## src/rtl/maze_pkg.sv

```systemverilog
// maze_pkg: shared direction codes, cost sentinel, plot helpers and search FSM states
package maze_pkg;
  localparam logic [1:0] DIR_UP    = 2'd0;
  localparam logic [1:0] DIR_DOWN  = 2'd1;
  localparam logic [1:0] DIR_LEFT  = 2'd2;
  localparam logic [1:0] DIR_RIGHT = 2'd3;
  localparam logic [9:0] COST_INF  = 10'h3FF;
  typedef enum logic [2:0] {ST_IDLE, ST_CHECK, ST_REQ, ST_MERGE, ST_DONE} state_t;
  function automatic logic [9:0] plot_pack(input logic [4:0] y, input logic [4:0] x);
    return {y, x};
  endfunction
  function automatic logic [4:0] plot_y(input logic [9:0] p);
    return p[9:5];
  endfunction
  function automatic logic [4:0] plot_x(input logic [9:0] p);
    return p[4:0];
  endfunction
endpackage

```

## src/rtl/neighbor_addr_gen.sv

```systemverilog
// neighbor_addr_gen: plot of the neighbour in direction dir and whether it lies off the grid
//   cur_plot in  {y,x} of the current cell
//   dir      in  DIR_UP/DOWN/LEFT/RIGHT
//   nb_plot  out {y,x} of the neighbour (wraps when off_grid; never used then)
//   off_grid out neighbour lies outside the MAZE_W x MAZE_H grid
module neighbor_addr_gen
  import maze_pkg::*;
#(
  parameter int MAZE_W = 32,
  parameter int MAZE_H = 32
) (
  input  logic [9:0] cur_plot,
  input  logic [1:0] dir,
  output logic [9:0] nb_plot,
  output logic       off_grid
);
  logic [4:0] x, y;
  always_comb begin
    y = plot_y(cur_plot);
    x = plot_x(cur_plot);
    off_grid = (dir == DIR_UP    && y == 5'd0) ||
               (dir == DIR_DOWN  && y == 5'(MAZE_H - 1)) ||
               (dir == DIR_LEFT  && x == 5'd0) ||
               (dir == DIR_RIGHT && x == 5'(MAZE_W - 1));
    nb_plot = dir == DIR_UP   ? plot_pack(y - 5'd1, x) :
              dir == DIR_DOWN ? plot_pack(y + 5'd1, x) :
              dir == DIR_LEFT ? plot_pack(y, x - 5'd1) :
                                plot_pack(y, x + 5'd1);
  end
endmodule

```

## src/rtl/neighbor_min_seq.sv

```systemverilog
// neighbor_min_seq: walks the 4 neighbours of a cell, fetches costs and reduces them through min_select
//   m_clock/p_reset        clock, synchronous active-high reset
//   start/cur_plot/wall_mask  search request, latched in IDLE
//   busy                   search in progress
//   rd_req/rd_addr/rd_ack/rd_data  neighbour cost read port
//   cmp_*                  external min_select comparator (slot1 candidate, slot2 current best)
//   done/best_ene/best_plot/no_move  result, valid from done until next start
module neighbor_min_seq #(
  parameter int         MAZE_W   = 32,
  parameter int         MAZE_H   = 32,
  parameter logic [9:0] COST_INF = maze_pkg::COST_INF
) (
  input  logic       m_clock,
  input  logic       p_reset,
  input  logic       start,
  input  logic [9:0] cur_plot,
  input  logic [3:0] wall_mask,
  output logic       busy,
  output logic       rd_req,
  output logic [9:0] rd_addr,
  input  logic       rd_ack,
  input  logic [9:0] rd_data,
  output logic       cmp_exe,
  output logic [9:0] cmp_ene1,
  output logic [9:0] cmp_ene2,
  output logic [9:0] cmp_plot1,
  output logic [9:0] cmp_plot2,
  input  logic [9:0] cmp_outene,
  input  logic [9:0] cmp_outplot,
  output logic       done,
  output logic [9:0] best_ene,
  output logic [9:0] best_plot,
  output logic       no_move
);
  import maze_pkg::*;
  state_t     state_q, state_d;
  logic [1:0] dir_q, dir_d;
  logic [9:0] cur_q, cur_d;
  logic [3:0] wall_q, wall_d;
  logic       have_q, have_d;
  logic [9:0] data_q, data_d;
  logic [9:0] best_ene_q, best_ene_d;
  logic [9:0] best_plot_q, best_plot_d;
  logic       no_move_q, no_move_d;
  logic [9:0] nb_plot;
  logic       off_grid;
  logic       last;
  neighbor_addr_gen #(.MAZE_W(MAZE_W), .MAZE_H(MAZE_H)) u_addr (
    .cur_plot(cur_q),
    .dir     (dir_q),
    .nb_plot (nb_plot),
    .off_grid(off_grid)
  );
  assign last      = dir_q == DIR_RIGHT;
  assign busy      = state_q != ST_IDLE;
  assign rd_req    = state_q == ST_REQ;
  assign rd_addr   = rd_req ? nb_plot : '0;
  // The comparator only runs once a best exists; the first valid candidate is loaded directly.
  assign cmp_exe   = state_q == ST_MERGE && have_q && data_q != COST_INF;
  assign cmp_ene1  = cmp_exe ? data_q : '0;
  assign cmp_plot1 = cmp_exe ? nb_plot : '0;
  assign cmp_ene2  = cmp_exe ? best_ene_q : '0;
  assign cmp_plot2 = cmp_exe ? best_plot_q : '0;
  assign done      = state_q == ST_DONE;
  assign best_ene  = best_ene_q;
  assign best_plot = best_plot_q;
  assign no_move   = no_move_q;
  always_comb begin
    state_d     = state_q;
    dir_d       = dir_q;
    cur_d       = cur_q;
    wall_d      = wall_q;
    have_d      = have_q;
    data_d      = data_q;
    best_ene_d  = best_ene_q;
    best_plot_d = best_plot_q;
    no_move_d   = no_move_q;
    case (state_q)
      ST_IDLE: if (start) begin
        state_d     = ST_CHECK;
        cur_d       = cur_plot;
        wall_d      = wall_mask;
        dir_d       = DIR_UP;
        have_d      = 1'b0;
        best_ene_d  = '0;
        best_plot_d = '0;
        no_move_d   = 1'b0;
      end
      ST_CHECK: if (wall_q[dir_q] || off_grid) begin
        state_d = last ? ST_DONE : ST_CHECK;
        dir_d   = dir_q + 2'd1;
      end else state_d = ST_REQ;
      ST_REQ: if (rd_ack) begin
        data_d  = rd_data;
        state_d = ST_MERGE;
      end
      ST_MERGE: begin
        if (data_q != COST_INF) begin
          have_d      = 1'b1;
          best_ene_d  = have_q ? cmp_outene : data_q;
          best_plot_d = have_q ? cmp_outplot : nb_plot;
        end
        state_d = last ? ST_DONE : ST_CHECK;
        dir_d   = dir_q + 2'd1;
      end
      default: state_d = ST_IDLE;
    endcase
    // Best registers stay zero when nothing was loaded, so only the flag needs setting here.
    if (state_q != ST_DONE && state_d == ST_DONE) no_move_d = !have_d;
  end
  always_ff @(posedge m_clock) begin
    if (p_reset) begin
      state_q     <= ST_IDLE;
      dir_q       <= '0;
      cur_q       <= '0;
      wall_q      <= '0;
      have_q      <= 1'b0;
      data_q      <= '0;
      best_ene_q  <= '0;
      best_plot_q <= '0;
      no_move_q   <= 1'b0;
    end else begin
      state_q     <= state_d;
      dir_q       <= dir_d;
      cur_q       <= cur_d;
      wall_q      <= wall_d;
      have_q      <= have_d;
      data_q      <= data_d;
      best_ene_q  <= best_ene_d;
      best_plot_q <= best_plot_d;
      no_move_q   <= no_move_d;
    end
  end
endmodule

```

## config.mk

```make
export PLATFORM = asap7
export DESIGN_NAME = neighbor_min_seq
export DESIGN_NICKNAME = d
export VERILOG_FILES = /design/src/rtl/maze_pkg.sv /design/src/rtl/neighbor_addr_gen.sv /design/src/rtl/neighbor_min_seq.sv
export SDC_FILE = /design/constraint.sdc
export NUM_CORES = 1
export LEC_CHECK = 0
export BUFFER_PORTS_ARGS = -buffer_cell BUFx2_ASAP7_75t_R
export CORE_MARGIN = 2
export CORE_UTILIZATION = 47
export CORNER = BC
export CTS_BUF_LIST = BUFx8_ASAP7_75t_R
export DETAILED_ROUTE_END_ITERATION = 7
export PLACE_DENSITY = 0.82
export SLEW_MARGIN = 5
export SYNTH_ARGS = -nofsm -noshare
export SYNTH_HDL_FRONTEND = slang
export SYNTH_SLANG_ARGS = --single-unit
```

## constraint.sdc

```tcl
# times in ps, capacitances in fF
create_clock -name m_clock -period 260 [get_ports m_clock]
set_input_delay 52 -clock m_clock [delete_from_list [all_inputs] [get_ports m_clock]]
set_output_delay 52 -clock m_clock [all_outputs]
set_load 2 [all_outputs]
```

After elaboration in Yosys (flattened, before gate mapping)
Cells that the tools add are included.
{"block": "op_classes", "n_reduce_logical": 26, "n_addsub": 5, "magnitude_cmp": 1, "muxes": 31, "n_eq_ne": 15}
{"cell": "$mux 10", "n": 12}
{"cell": "$pmux 10 s2", "n": 2}
{"cell": "$mux 3", "n": 4}
{"cell": "$pmux 3 s4", "n": 1}
{"cell": "$add 5x1->5 const B", "n": 2}
{"cell": "$eq 5x5->1 const B", "n": 2}
{"cell": "$logic_not 5->1", "n": 2}
{"cell": "$ne 10x10->1 const B", "n": 1}
{"cell": "$sub 5x1->5 const B", "n": 2}
{"cell": "$logic_and 1x1->1", "n": 7}
{"cell": "$eq 3x2->1 const B", "n": 2}
{"cell": "$eq 3x3->1 const B", "n": 2}
{"cell": "$mux 1", "n": 6}
{"cell": "$pmux 2 s3", "n": 1}
{"cell": "$reduce_and 2->1", "n": 3}
{"cell": "$reduce_and 3->1", "n": 2}
{"cell": "$reduce_bool 2->1", "n": 3}
{"cell": "$reduce_bool 3->1", "n": 2}
{"cell": "$mux 5", "n": 1}
{"cell": "$eq 2x2->1 const B", "n": 2}
{"cell": "$logic_or 1x1->1", "n": 4}
{"cell": "$mux 2", "n": 2}
{"cell": "$ne 2x2->1 const B", "n": 2}
{"cell": "$eq 3x1->1 const B", "n": 1}
{"cell": "10 further kinds", "n": 10}
{"block": "word_totals", "word_cells": 87, "out_inout_bits": 75, "regBits": 51, "input_bits": 48}

Longest topological paths before layout
Gate-level depths: netlist of the first run.
{"block": "depth", "word_depth": 12, "depth_mapped": 10, "ltp_nobuf": 9}

By module
A second synthesis of the first run with hierarchy kept.
{"block": "hier_totals", "hier_cells": 418, "hier_area_um2": 49.805}
{"mod": "neighbor_min_seq", "cells_per_inst": 372, "area_per_inst_um2": 44.673, "seq_area_each_um2": 14.872, "n_inst": 1}
{"mod": "neighbor_addr_gen", "cells_per_inst": 46, "area_per_inst_um2": 5.132, "seq_area_each_um2": 0.000, "n_inst": 1}

Worst setup path after synthesis of the first run
Ideal clock, no wire load.
{"block": "synth_timing", "path_kind": "reg2out", "from": "register dir_q[0]", "to": "output cmp_plot1[4]", "path_slack_ps": -4.6, "arrival_ps": 212.6, "path_buffers": 2, "path_stages_with_launch": 10, "required_ps": 208.0, "cell_sequence": "DFFHQNx1 BUFx6f BUFx3 AND2x2 FAx1 AND4x1 INVx1 AO21x1 XOR2x2 AND2x2"}
{"block": "synth_between", "elab_chain_len": 5, "word_cells_on_any_way": 7, "cone_classes": "eq/ne: 2; mux: 4; reduce/logical: 1"}
{"element": "from (decl)", "line": "neighbor_min_seq.sv:37", "text": "logic [1:0] dir_q, dir_d;"}
{"element": "from (signal assigned)", "line": "neighbor_min_seq.sv:124", "text": "dir_q <= dir_d;"}
{"element": "$eq 2x2->1", "line": "neighbor_addr_gen.sv:27", "text": "dir == DIR_LEFT ? plot_pack(y, x - 5'd1) :"}
{"element": "$mux 5", "line": "neighbor_addr_gen.sv:27"}
{"element": "$mux 10", "line": "neighbor_addr_gen.sv:26", "text": "dir == DIR_DOWN ? plot_pack(y + 5'd1, x) :"}
{"element": "$mux 10 *", "line": "neighbor_addr_gen.sv:25", "text": "nb_plot = dir == DIR_UP ? plot_pack(y - 5'd1, x) :"}
{"element": "$mux 10 *", "line": "neighbor_min_seq.sv:61", "text": "assign cmp_plot1 = cmp_exe ? nb_plot : '0;"}
{"element": "to (decl)", "line": "neighbor_min_seq.sv:26", "text": "output logic [9:0] cmp_plot1,"}
Every way passes the cells marked *; elsewhere a longest branch is shown, timed or not.

Worst setup path in the final report of the first run
{"block": "layout_timing", "from": "register dir_q[1]", "to": "output cmp_plot1[4]"}
The elaborated chain is that of the path after synthesis.

==> results of run 1 <==
## final cells by class
class | instances | area, sq um | area share
inverters | 38 | 1.71 | 0.0269
flip-flops and latches | 51 | 14.9 | 0.234
clock inverters | 2 | 0.131 | 0.00207
multi-input cells | 272 | 28.8 | 0.453
clock buffers | 6 | 1.05 | 0.0165
repair buffers | 156 | 14.9 | 0.235
well taps | 70 | 2.04 | 0.0321
## per-layer routing
metal	up-vias	wire (um)
M1	1556	-
M2	2024	454
M3	282	585
M4	94	114
M5	2	90
M6	0	0
M7	-	0
## how the worst max path moves through the flow
stage / start / endpoint / slack (ps) / cells past startpoint
after detailed placement: dir_q[1] / cmp_plot1[4] / 14 / 9
after floorplan: dir_q[0] / cmp_plot1[4] / 1 / 9
after global placement: dir_q[1] / rd_addr[4] / 18 / 9
after global routing: dir_q[1] / rd_addr[4] / -28 / 9
after CTS: dir_q[1] / rd_addr[4] / -24 / 9
final: dir_q[1] / cmp_plot1[4] / -22 / 9
## placed cells by master (no fill, tap or decap), types with 11 or more instances in the layout
cell	netlist	final
NAND2x1	39	38
OR2x2	19	19
NOR2x2	0	11
DFFHQNx1	51	50
OA211x2	29	29
AND3x1	11	11
AND2x4	1	22
OR3x1	17	17
BUFx6f	2	35
BUFx3	6	41
INVx1	37	36
AOI21x1	15	15
AO21x1	31	30
BUFx2	21	78
AND2x2	48	27
## stage by stage
stage	hold slack (ps)	total power [uW]	cell area [sq um]	util
floorplan	43.7	821	45.9	-
global placement	44.9	886	56.5	0.612
detailed placement	44.9	892	56.5	0.612
CTS	32.8	1100	60.0	0.650
global route	32.0	1140	63.5	0.687
finish	32.7	1110	63.5	0.687
## where the power goes
part | internal (uW) | total (uW) | switching, uW
combinational | 255 | 498 | 243
sequential | 363 | 402 | 39.2
clock | 108 | 207 | 99.4
total | 726 | 1110 | 381
## registers in the layout (all words and copies together) (netlist names)
signal	count
have_q	1
best_plot	10
cur_q	10
dir_q	2
wall_q	4
state_q	3
no_move	1
data_q	10
best_ene	10
## logic make-up (layout without fill, tap and decap cells)
group           count (synthesis)  after routing
simple gates                  172            172
flops                          51             51
compound gates                 88             88
buf+inv                        67            202
fa+ha+maj                       1              1
xor+xnor                       11             11
## timing repair
item,in CTS,in global routing
hold endpoints to repair,0,0
resized for setup,67,80
setup buffers,4,3
pin swaps,8,9
endpoints found under the setup margin,46,48
cloned,3,1
==> results.txt, run 1 <==
Result of the run -> finished with violations
Violated checks -> setup timing
Die width -> 13.9 um
Syn Std Cell Area -> 45.7 sq um
TritonCTS clock tree -> built
Path depth of the worst reg2reg path -> 7
CP max stage cell -> DFFHQNx1
Via count of the first global-routing pass -> 3557
Final hold violation count -> 0
Source of the worst register-to-register timing path -> dir_q[0]
Synthesis-stage register bit count -> 51
Root cell of the clock tree -> BUFx8
Remaining global-route overflow -> 0
TritonRoute pass-1 iters -> 3
Pwr/cell area -> 17400 nW/um^2
Capture point of the worst reg-to-reg path -> no_move
Maximum ir drop on the vdd rail -> 6.00 mV
Slack of the worst reg-to-reg path -> 39 ps
Fraction of synthesized cell area taken by the top area cell type -> 0.325
Mean number of vias per cell -> 6.65
Count of input and output buffers -> 122
Initial core utilization -> 0.495
Arrival @ worst endpoint -> 230 ps
Clock sink count -> 51
Std cell rows -> 35
GR M4 Demand/Resource -> 0.0270
Classification of the worst setup path -> flip-flop to output pin
Total instance count after detailed placement -> 576
Total negative slack -> -664 ps
Number of design-rule violations left by the first detailed-router iteration -> 90
Count of hold-fix buffers inserted at cts -> 0
Compound-Gate Fraction of Synth Area -> 0.202
Clock insertion delay at the later pin of the skew report -> 38 ps
Max-slew violation total from the final report -> 0
Maximum fanout count along the critical path -> 3
Share of the cycle needed by the critical path after routing -> 1.09
Clock slew at the register clock pins of the worst setup and hold paths -> 16 ps
CTS Buf Count -> 5
Required time of the critical path -> 208 ps
Number of setup violations in the final report -> 47
Crit-path leading delay family -> simple AND/OR/NAND/NOR gates
Total wire length after detailed routing -> 1240 um
H-tree level count -> 2
Number of maximum-capacitance constraint violations -> 0
Minimum clock period after layout -> 282 ps
Main area contributors after synthesis -> DFFHQNx1, AND2x2, NAND2x1
Syn nets -> 439
Maximum root-to-sink buffer count -> 2
Cell depth of the worst hold path -> 2
Setup slack at placement -> 14.0 ps
Busiest metal layer after global routing -> M2
M2 layer usage reported by global route -> 0.158
Core ar. -> 92.4 sq um
Count of buffer and inverter cells on the critical path -> 3
RSZ-0062 raised after global routing -> yes
I/O pin count -> 123
Transition at the pin with the smallest max-transition slack -> 76.9 ps
Worst hold path type -> input port to flip-flop
Count of mapped cells out of synthesis -> 390
Number of distinct standard cells referenced by the synthesized netlist -> 28
Average detailed-routed wire length per instance -> 2.09 um
Antenna fix cells -> 0
Post-detailed-route count of antenna-violating nets -> 0
Final setup slack of the worst path -> -22.1 ps
Maximum number of pins on one net before global-route repair -> 32
Total routing usage reported by global routing -> 0.0728
HPWL Detailed -> 944 um
Share of synthesized registers carrying an async set or reset -> 0
Seq/Total Area, Yosys -> 0.325
Critical path's largest stage delay -> 42 ps
Worst max-slew margin expressed relative to the limit -> 0.760
Dominant cell type by area after synthesis -> DFFHQNx1
Crit path cell chain -> INVx2, AND2x4, FAx1, AND4x1, INVx1, AO21x1, XOR2x2, AND2x2, BUFx3
Final-layout fill cell count -> 460
Final std cells w/o fill -> 595
Crit path capture type -> output pin
Wire length of the first global-routing pass -> 1850 um
Yosys warns -> 1
Cell with the most instances after synthesis -> DFFHQNx1
Placer Congestion -> 0.563
Worst hold start -> rd_data[8]
Mapped Avg Cell Area -> 0.117 sq um
Vias after detailed routing -> 3958
Fraction of final layout cells sized beyond drive strength 1 -> 0.568
Adder-cell share of the synthesized area -> 0.00446
Post-synth top cells -> DFFHQNx1, AND2x2, NAND2x1
Die height -> 13.9 um
Final net count -> 573
Worst Hold Endpoint -> data_q[8]
Area growth, synth to finish -> 38.8%
Layout Skew -> 2.58 ps
Leakage -> 0.0496 uW
Post-synthesis simple-gate area fraction -> 0.342
Die Area -> 192 sq um
Type of element launching the critical path -> flip-flop
Synthesized-area fraction occupied by xor and xnor cells -> 0.0386
Predominant post-synthesis flop cell -> DFFHQNx1
Final routed DRC violation total -> 0
Main combinational cell family by area after synthesis -> simple AND/OR/NAND/NOR gates
Max frequency -> 3.54 GHz
Fraction of M3 tracks used by global routing -> 0.138
(Power assumes the default switching activity.)
==> run 2: changes to the inputs <==
--- a/config.mk
+++ b/config.mk
@@ -11,8 +11,10 @@
 export CORNER = BC
 export CTS_BUF_LIST = BUFx8_ASAP7_75t_R
 export DETAILED_ROUTE_END_ITERATION = 7
-export PLACE_DENSITY = 0.82
+export PLACE_DENSITY = 0.81
 export SLEW_MARGIN = 5
 export SYNTH_ARGS = -nofsm -noshare
 export SYNTH_HDL_FRONTEND = slang
+export SYNTH_HIERARCHICAL = 1
+export SYNTH_MINIMUM_KEEP_SIZE = 0
 export SYNTH_SLANG_ARGS = --single-unit
==> results.txt, run 2 <==
Result of the run -> finished with violations
Violated checks -> setup timing
Required time of the critical path -> 208 ps
Crit-path leading delay family -> buffers and inverters
Classification of the worst setup path -> flip-flop to output pin
Layout Skew -> 2.92 ps
Fraction of synthesized cell area taken by the top area cell type -> 0.299
Share of the cycle needed by the critical path after routing -> 1.10
Register share of total power -> 0.369
Leakage -> 0.0551 uW
Critical path's largest stage delay -> 35 ps
Final-layout fill cell count -> 508
Maximum fanout count along the critical path -> 6
Post-synth top cells -> DFFHQNx1, INVx1, AO21x1
Capture point of the worst reg-to-reg path -> dir_q[0]
Minimum clock period after layout -> 287 ps
Predominant post-synthesis flop cell -> DFFHQNx1
Clock sink count -> 51
Die Area -> 204 sq um
Slack of the worst reg-to-reg path -> 27 ps
Remaining global-route overflow -> 0
Internal portion of total power -> 650 uW
Post-layout instance area -> 67.2 sq um
Mapped Avg Cell Area -> 0.119 sq um
Count of mapped cells out of synthesis -> 418
Via count of the first global-routing pass -> 3777
TritonRoute pass-1 iters -> 4
Std cell rows -> 37
Maximum root-to-sink buffer count -> 2
Most frequent cell on the critical path -> INVx1
Count of hold-fix buffers inserted at cts -> 0
Synthesized-area fraction occupied by xor and xnor cells -> 0.0354
Number of setup violations in the final report -> 49
Total negative slack -> -723 ps
Switching power -> 288 uW
Maximum ir drop on the vdd rail -> 4.57 mV
Syn nets -> 467
Dominant cell type by area after synthesis -> DFFHQNx1
Footprint of the multi-input gates -> 30.3 sq um
Wire length of the first global-routing pass -> 1930 um
RSZ-0062 raised after global routing -> yes
Root cell of the clock tree -> BUFx8
Fraction of final layout cells sized beyond drive strength 1 -> 0.552
Post-synthesis simple-gate area fraction -> 0.366
Final setup slack of the worst path -> -26.6 ps
Die width -> 14.3 um
CP max stage cell -> DFFHQNx1
Total instance count after detailed placement -> 605
FF/Latch Area -> 14.9 sq um
Main combinational cell family by area after synthesis -> simple AND/OR/NAND/NOR gates
Count of buffer and inverter cells on the critical path -> 3
Commonest non-fill, non-tap cell in the layout -> BUFx2
Seq/Total Area, Yosys -> 0.299
Maximum number of pins on one net before global-route repair -> 31
Syn Std Cell Area -> 49.8 sq um
Post-detailed-route count of antenna-violating nets -> 0
Wl on M2 -> 476 um
Area growth, synth to finish -> 35.0%
HPWL Detailed -> 955 um
Adder-cell share of the synthesized area -> 0.00410
Pwr/cell area -> 14000 nW/um^2
Crit path capture type -> output pin
Cell Area, Placed -> 59.7 sq um
Final routed DRC violation total -> 0
CTS Buf Count -> 5
Clock insertion delay at the later pin of the skew report -> 38 ps
Synthesis-stage register bit count -> 51
Initial core utilization -> 0.488
Final std cells w/o fill -> 632
Source of the worst register-to-register timing path -> dir_q[0]
Net switching share of the total power -> 0.307
Core Util, Final -> 0.659
Clock Power Share -> 0.232
Worst Hold Endpoint -> wall_q[0]
Max-slew violation total from the final report -> 0
Final net count -> 606
Count of input and output buffers -> 122
Antenna fix cells -> 0
Compound-Gate Fraction of Synth Area -> 0.187
Type of element launching the critical path -> flip-flop
Crit path cell chain -> INVx1, FAx1, INVx1, AND4x2, OA21x2, XOR2x2, AND2x2, BUFx3
Total routing usage reported by global routing -> 0.0709
TritonCTS clock tree -> built
M2 layer usage reported by global route -> 0.156
Cell depth of the worst hold path -> 2
Number of design-rule violations left by the first detailed-router iteration -> 81
GR M4 Demand/Resource -> 0.0244
Share of synthesized registers carrying an async set or reset -> 0
Highest-count cells in the layout ignoring fill and taps -> BUFx2, DFFHQNx1, INVx1, BUFx6f
Vias after detailed routing -> 3948
Cell with the most instances after synthesis -> DFFHQNx1
Clock slew at the register clock pins of the worst setup and hold paths -> 16 ps
Worst max-slew margin expressed relative to the limit -> 0.665
Mean number of vias per cell -> 6.25
Final hold violation count -> 0
Main area contributors after synthesis -> DFFHQNx1, AND2x4, AO21x1
Average detailed-routed wire length per instance -> 1.93 um
Number of distinct standard cells referenced by the synthesized netlist -> 33
Die height -> 14.3 um
Placer Congestion -> 0.553
Yosys warns -> 33
Number of maximum-capacitance constraint violations -> 0
H-tree level count -> 2
Arrival @ worst endpoint -> 235 ps
Core ar. -> 102 sq um
Hold WS -> 33.5 ps
Max frequency -> 3.49 GHz
Busiest metal layer after global routing -> M2
Path depth of the worst reg2reg path -> 10
Worst hold path type -> input port to flip-flop
Fraction of M3 tracks used by global routing -> 0.138
M4 Routed Length -> 104 um
Combinational Power Share -> 0.399
I/O pin count -> 123
Transition at the pin with the smallest max-transition slack -> 107 ps
Total wire length after detailed routing -> 1220 um
Routed length on M3 -> 558 um
Worst hold start -> wall_mask[0]
## run 2: cell types whose count changed after synthesis, sizes merged, moves of 9 or more
cell	delta
AND2	+9
OAI21	+9
AOI21	-15
AND3	+19
NOR2	+14
AO21	+9
INV	+15
NAND2	-12
OR3	-13
## run 2: how the worst max path moves through the flow
stage                        start           end  slack, ps  cells after the start
after floorplan           dir_q[0]  best_plot[4]          2                     12
after global placement    dir_q[1]    rd_addr[4]         16                     10
final                     cur_q[1]    rd_addr[4]        -27                      8
after detailed placement  dir_q[1]    rd_addr[4]         11                     10
after global routing      dir_q[1]    rd_addr[4]        -33                     10
after CTS                 dir_q[1]    rd_addr[4]        -26                     10
## run 2: area by class of cell
type,instances,share of cell area
clock buffer,7,0.0182
multi-input combinational,285,0.450
tap,74,0.0321
timing repair inverter,3,0.00564
clock inverter,1,0.000651
sequential,51,0.221
timing repair buffer,158,0.234
inverter,53,0.0375
## run 2: layer usage
layer,vias to the layer above,share of wire
M7,-,0
M6,0,0
M5,0,0.065
M4,71,0.085
M3,243,0.46
M2,1992,0.39
M1,1642,-
## run 2: stage by stage
stage | total power, uW | setup WS, ps
6_report | 938 | -26.6
5_1_grt | 967 | -33.4
4_1_cts | 936 | -25.8
3_5_place_dp | 712 | 11.4
3_3_place_gp | 709 | 15.7
2_1_floorplan | 661 | 2.23
## run 2: cells by family after synthesis
group,after synthesis
flops,51
fa+ha+maj,1
compound gates,89
simple gates,184
xor+xnor,11
buf+inv,82
## run 2: timing repair
item | CTS | global route
gates resized for setup | 133 | 18
pin swaps | 25 | 16
cloned | 4 | 0
setup buffers | 14 | 3
endpoints found under the setup margin | 48 | 49
hold endpoints to repair | 0 | 0
## run 2: worst reg2reg max path, stage by stage, from the launching register on
cell	delay, ps
DFFHQNx2	46
INVx3	11
BUFx6f	14
BUFx12f	14
NOR3x1	10
AO32x1	26
AO221x2	29
INVx1	7
AND5x1	31
OA211x2	22
OA21x2	16
## run 2: power by group through the flow
stage               clock network, uW  registers (uW)  logic [uW]
floorplan                           0             359         302
global placement                    0             355         353
detailed placement                  0             356         356
CTS                               220             346         370
global route                      227             348         392
finish                            218             346         374
==> run 3: changes to the inputs <==
--- a/config.mk
+++ b/config.mk
@@ -6,6 +6,7 @@
 export NUM_CORES = 1
 export LEC_CHECK = 0
 export BUFFER_PORTS_ARGS = -buffer_cell BUFx2_ASAP7_75t_R
+export CORE_ASPECT_RATIO = 0.6
 export CORE_MARGIN = 2
 export CORE_UTILIZATION = 47
 export CORNER = BC
==> results.txt, run 3 (synthesis results as in run 2) <==
Leakage -> 0.0545 uW
Total negative slack -> -757 ps
Number of setup violations in the final report -> 49
Wire length of the first global-routing pass -> 2110 um
Crit path capture type -> output pin
Type of element launching the critical path -> flip-flop
Maximum root-to-sink buffer count -> 2
Transition at the pin with the smallest max-transition slack -> 109 ps
TritonRoute pass-1 iters -> 4
Required time of the critical path -> 208 ps
Maximum ir drop on the vdd rail -> 4.87 mV
Max-slew violation total from the final report -> 0
Clock slew at the register clock pins of the worst setup and hold paths -> 15 ps
HPWL Detailed -> 1040 um
Area growth, synth to finish -> 34.0%
Antenna fix cells -> 0
Vias after detailed routing -> 4188
Clock insertion delay at the later pin of the skew report -> 38 ps
I/O pin count -> 123
Worst hold path type -> input port to flip-flop
Average detailed-routed wire length per instance -> 2.23 um
Final-layout fill cell count -> 510
Initial core utilization -> 0.498
Capturing element of the worst setup path -> rd_addr[4]
Worst max-slew margin expressed relative to the limit -> 0.661
Maximum fanout count along the critical path -> 3
Mean number of vias per cell -> 6.83
Total routing usage reported by global routing -> 0.0786
Fraction of M3 tracks used by global routing -> 0.137
Max frequency -> 3.47 GHz
Result of the run -> finished with violations
RSZ-0062 raised after global routing -> yes
Post-detailed-route count of antenna-violating nets -> 0
M2 layer usage reported by global route -> 0.179
Final setup slack of the worst path -> -28.2 ps
CTS Buf Count -> 5
Total wire length after detailed routing -> 1370 um
Path depth of the worst reg2reg path -> 10
Timing startpoint of the critical path -> dir_q[1]
Root cell of the clock tree -> BUFx8
Count of hold-fix buffers inserted at cts -> 0
H-tree level count -> 2
Fraction of final layout cells sized beyond drive strength 1 -> 0.553
Commonest non-fill, non-tap cell in the layout -> BUFx2
Number of design-rule violations left by the first detailed-router iteration -> 40
Highest-count cells in the layout ignoring fill and taps -> BUFx2, DFFHQNx1, INVx1, BUFx3, AO21x1
Pwr/cell area -> 14200 nW/um^2
Final hold violation count -> 0
Slack of the worst reg-to-reg path -> 21 ps
Count of input and output buffers -> 122
Number of maximum-capacitance constraint violations -> 0
Busiest metal layer after global routing -> M2
Clock sink count -> 51
Violated checks -> setup timing
Layout Skew -> 2.27 ps
Source of the worst register-to-register timing path -> dir_q[0]
Classification of the worst setup path -> flip-flop to output pin
Minimum clock period after layout -> 288 ps
Std cell rows -> 28
Maximum number of pins on one net before global-route repair -> 31
Die Area -> 207 sq um
Final net count -> 605
TritonCTS clock tree -> built
Die width -> 17.3 um
Placer Congestion -> 0.547
Final std cells w/o fill -> 613
Arrival @ worst endpoint -> 236 ps
Die height -> 12.0 um
Capture point of the worst reg-to-reg path -> dir_q[0]
Core ar. -> 100 sq um
Via count of the first global-routing pass -> 3923
Final routed DRC violation total -> 0
Share of the cycle needed by the critical path after routing -> 1.11
Remaining global-route overflow -> 0
GR M4 Demand/Resource -> 0.0413
Total instance count after detailed placement -> 592
## run 3: layer usage
metal  wire length [um]  up-vias
M1                    -     1640
M2                  532     2149
M3                  562      328
M4                  194       71
M5                   80        0
M6                    0        0
M7                    0        -
## run 3: repair_timing
action	in CTS	in global routing
setup endpoints to repair	49	51
pin swaps	44	35
setup buffers	6	2
cloned	5	0
gates resized for setup	145	9
## run 3: layout make-up
cell class                      instances  area, sq um  area share
Sequential cell                        51         14.9       0.223
Timing Repair inverter                  3        0.408     0.00611
Multi-Input combinational cell        285         30.4       0.455
Clock buffer                            6         1.05      0.0157
Timing Repair Buffer                  157         15.8       0.236
Tap cell                               56         1.63      0.0245
Clock inverter                          2        0.131     0.00197
Inverter                               53         2.49      0.0373
## run 3: worst min path at each step
stage,start,endpoint,cells after the start
global placement,best_plot[8],best_plot[8],2
finish,rd_data[5],data_q[5],2
CTS,wall_mask[0],wall_q[0],2
global route,wall_mask[0],wall_q[0],2
detailed placement,best_plot[5],best_plot[5],2
floorplan,best_plot[0],best_plot[0],2
## run 3: power by group
| part | leakage [uW] | internal [uW] | switching [uW] |
|---|---|---|---|
| clock | 0.000995 | 108 | 102 |
| sequential | 0.00839 | 333 | 12.1 |
| combinational | 0.0451 | 206 | 189 |
## run 3: through the flow
stage	instance area (sq um)	util	setup slack [ps]	hold slack, ps	total power (uW)
after global routing	66.8	0.667	-34.4	32.6	975
after floorplan	49.9	-	2.23	48.6	661
after detailed placement	59.7	0.597	8.46	50.5	722
after global placement	59.7	0.597	12.5	50.6	718
final	66.8	0.667	-28.2	32.8	951
after CTS	66.2	0.662	-29.8	32.6	946
## run 3: worst max-delay path, cell delays in order (launching register included)
cell and delay, ps:
DFFHQNx1 41, INVx2 10, INVx2 8, NOR2x2 9, FAx1 22, INVx1 11, AND4x2 25, OA21x2 16
XOR2x2 28, AND2x4 15, BUFx6f 12
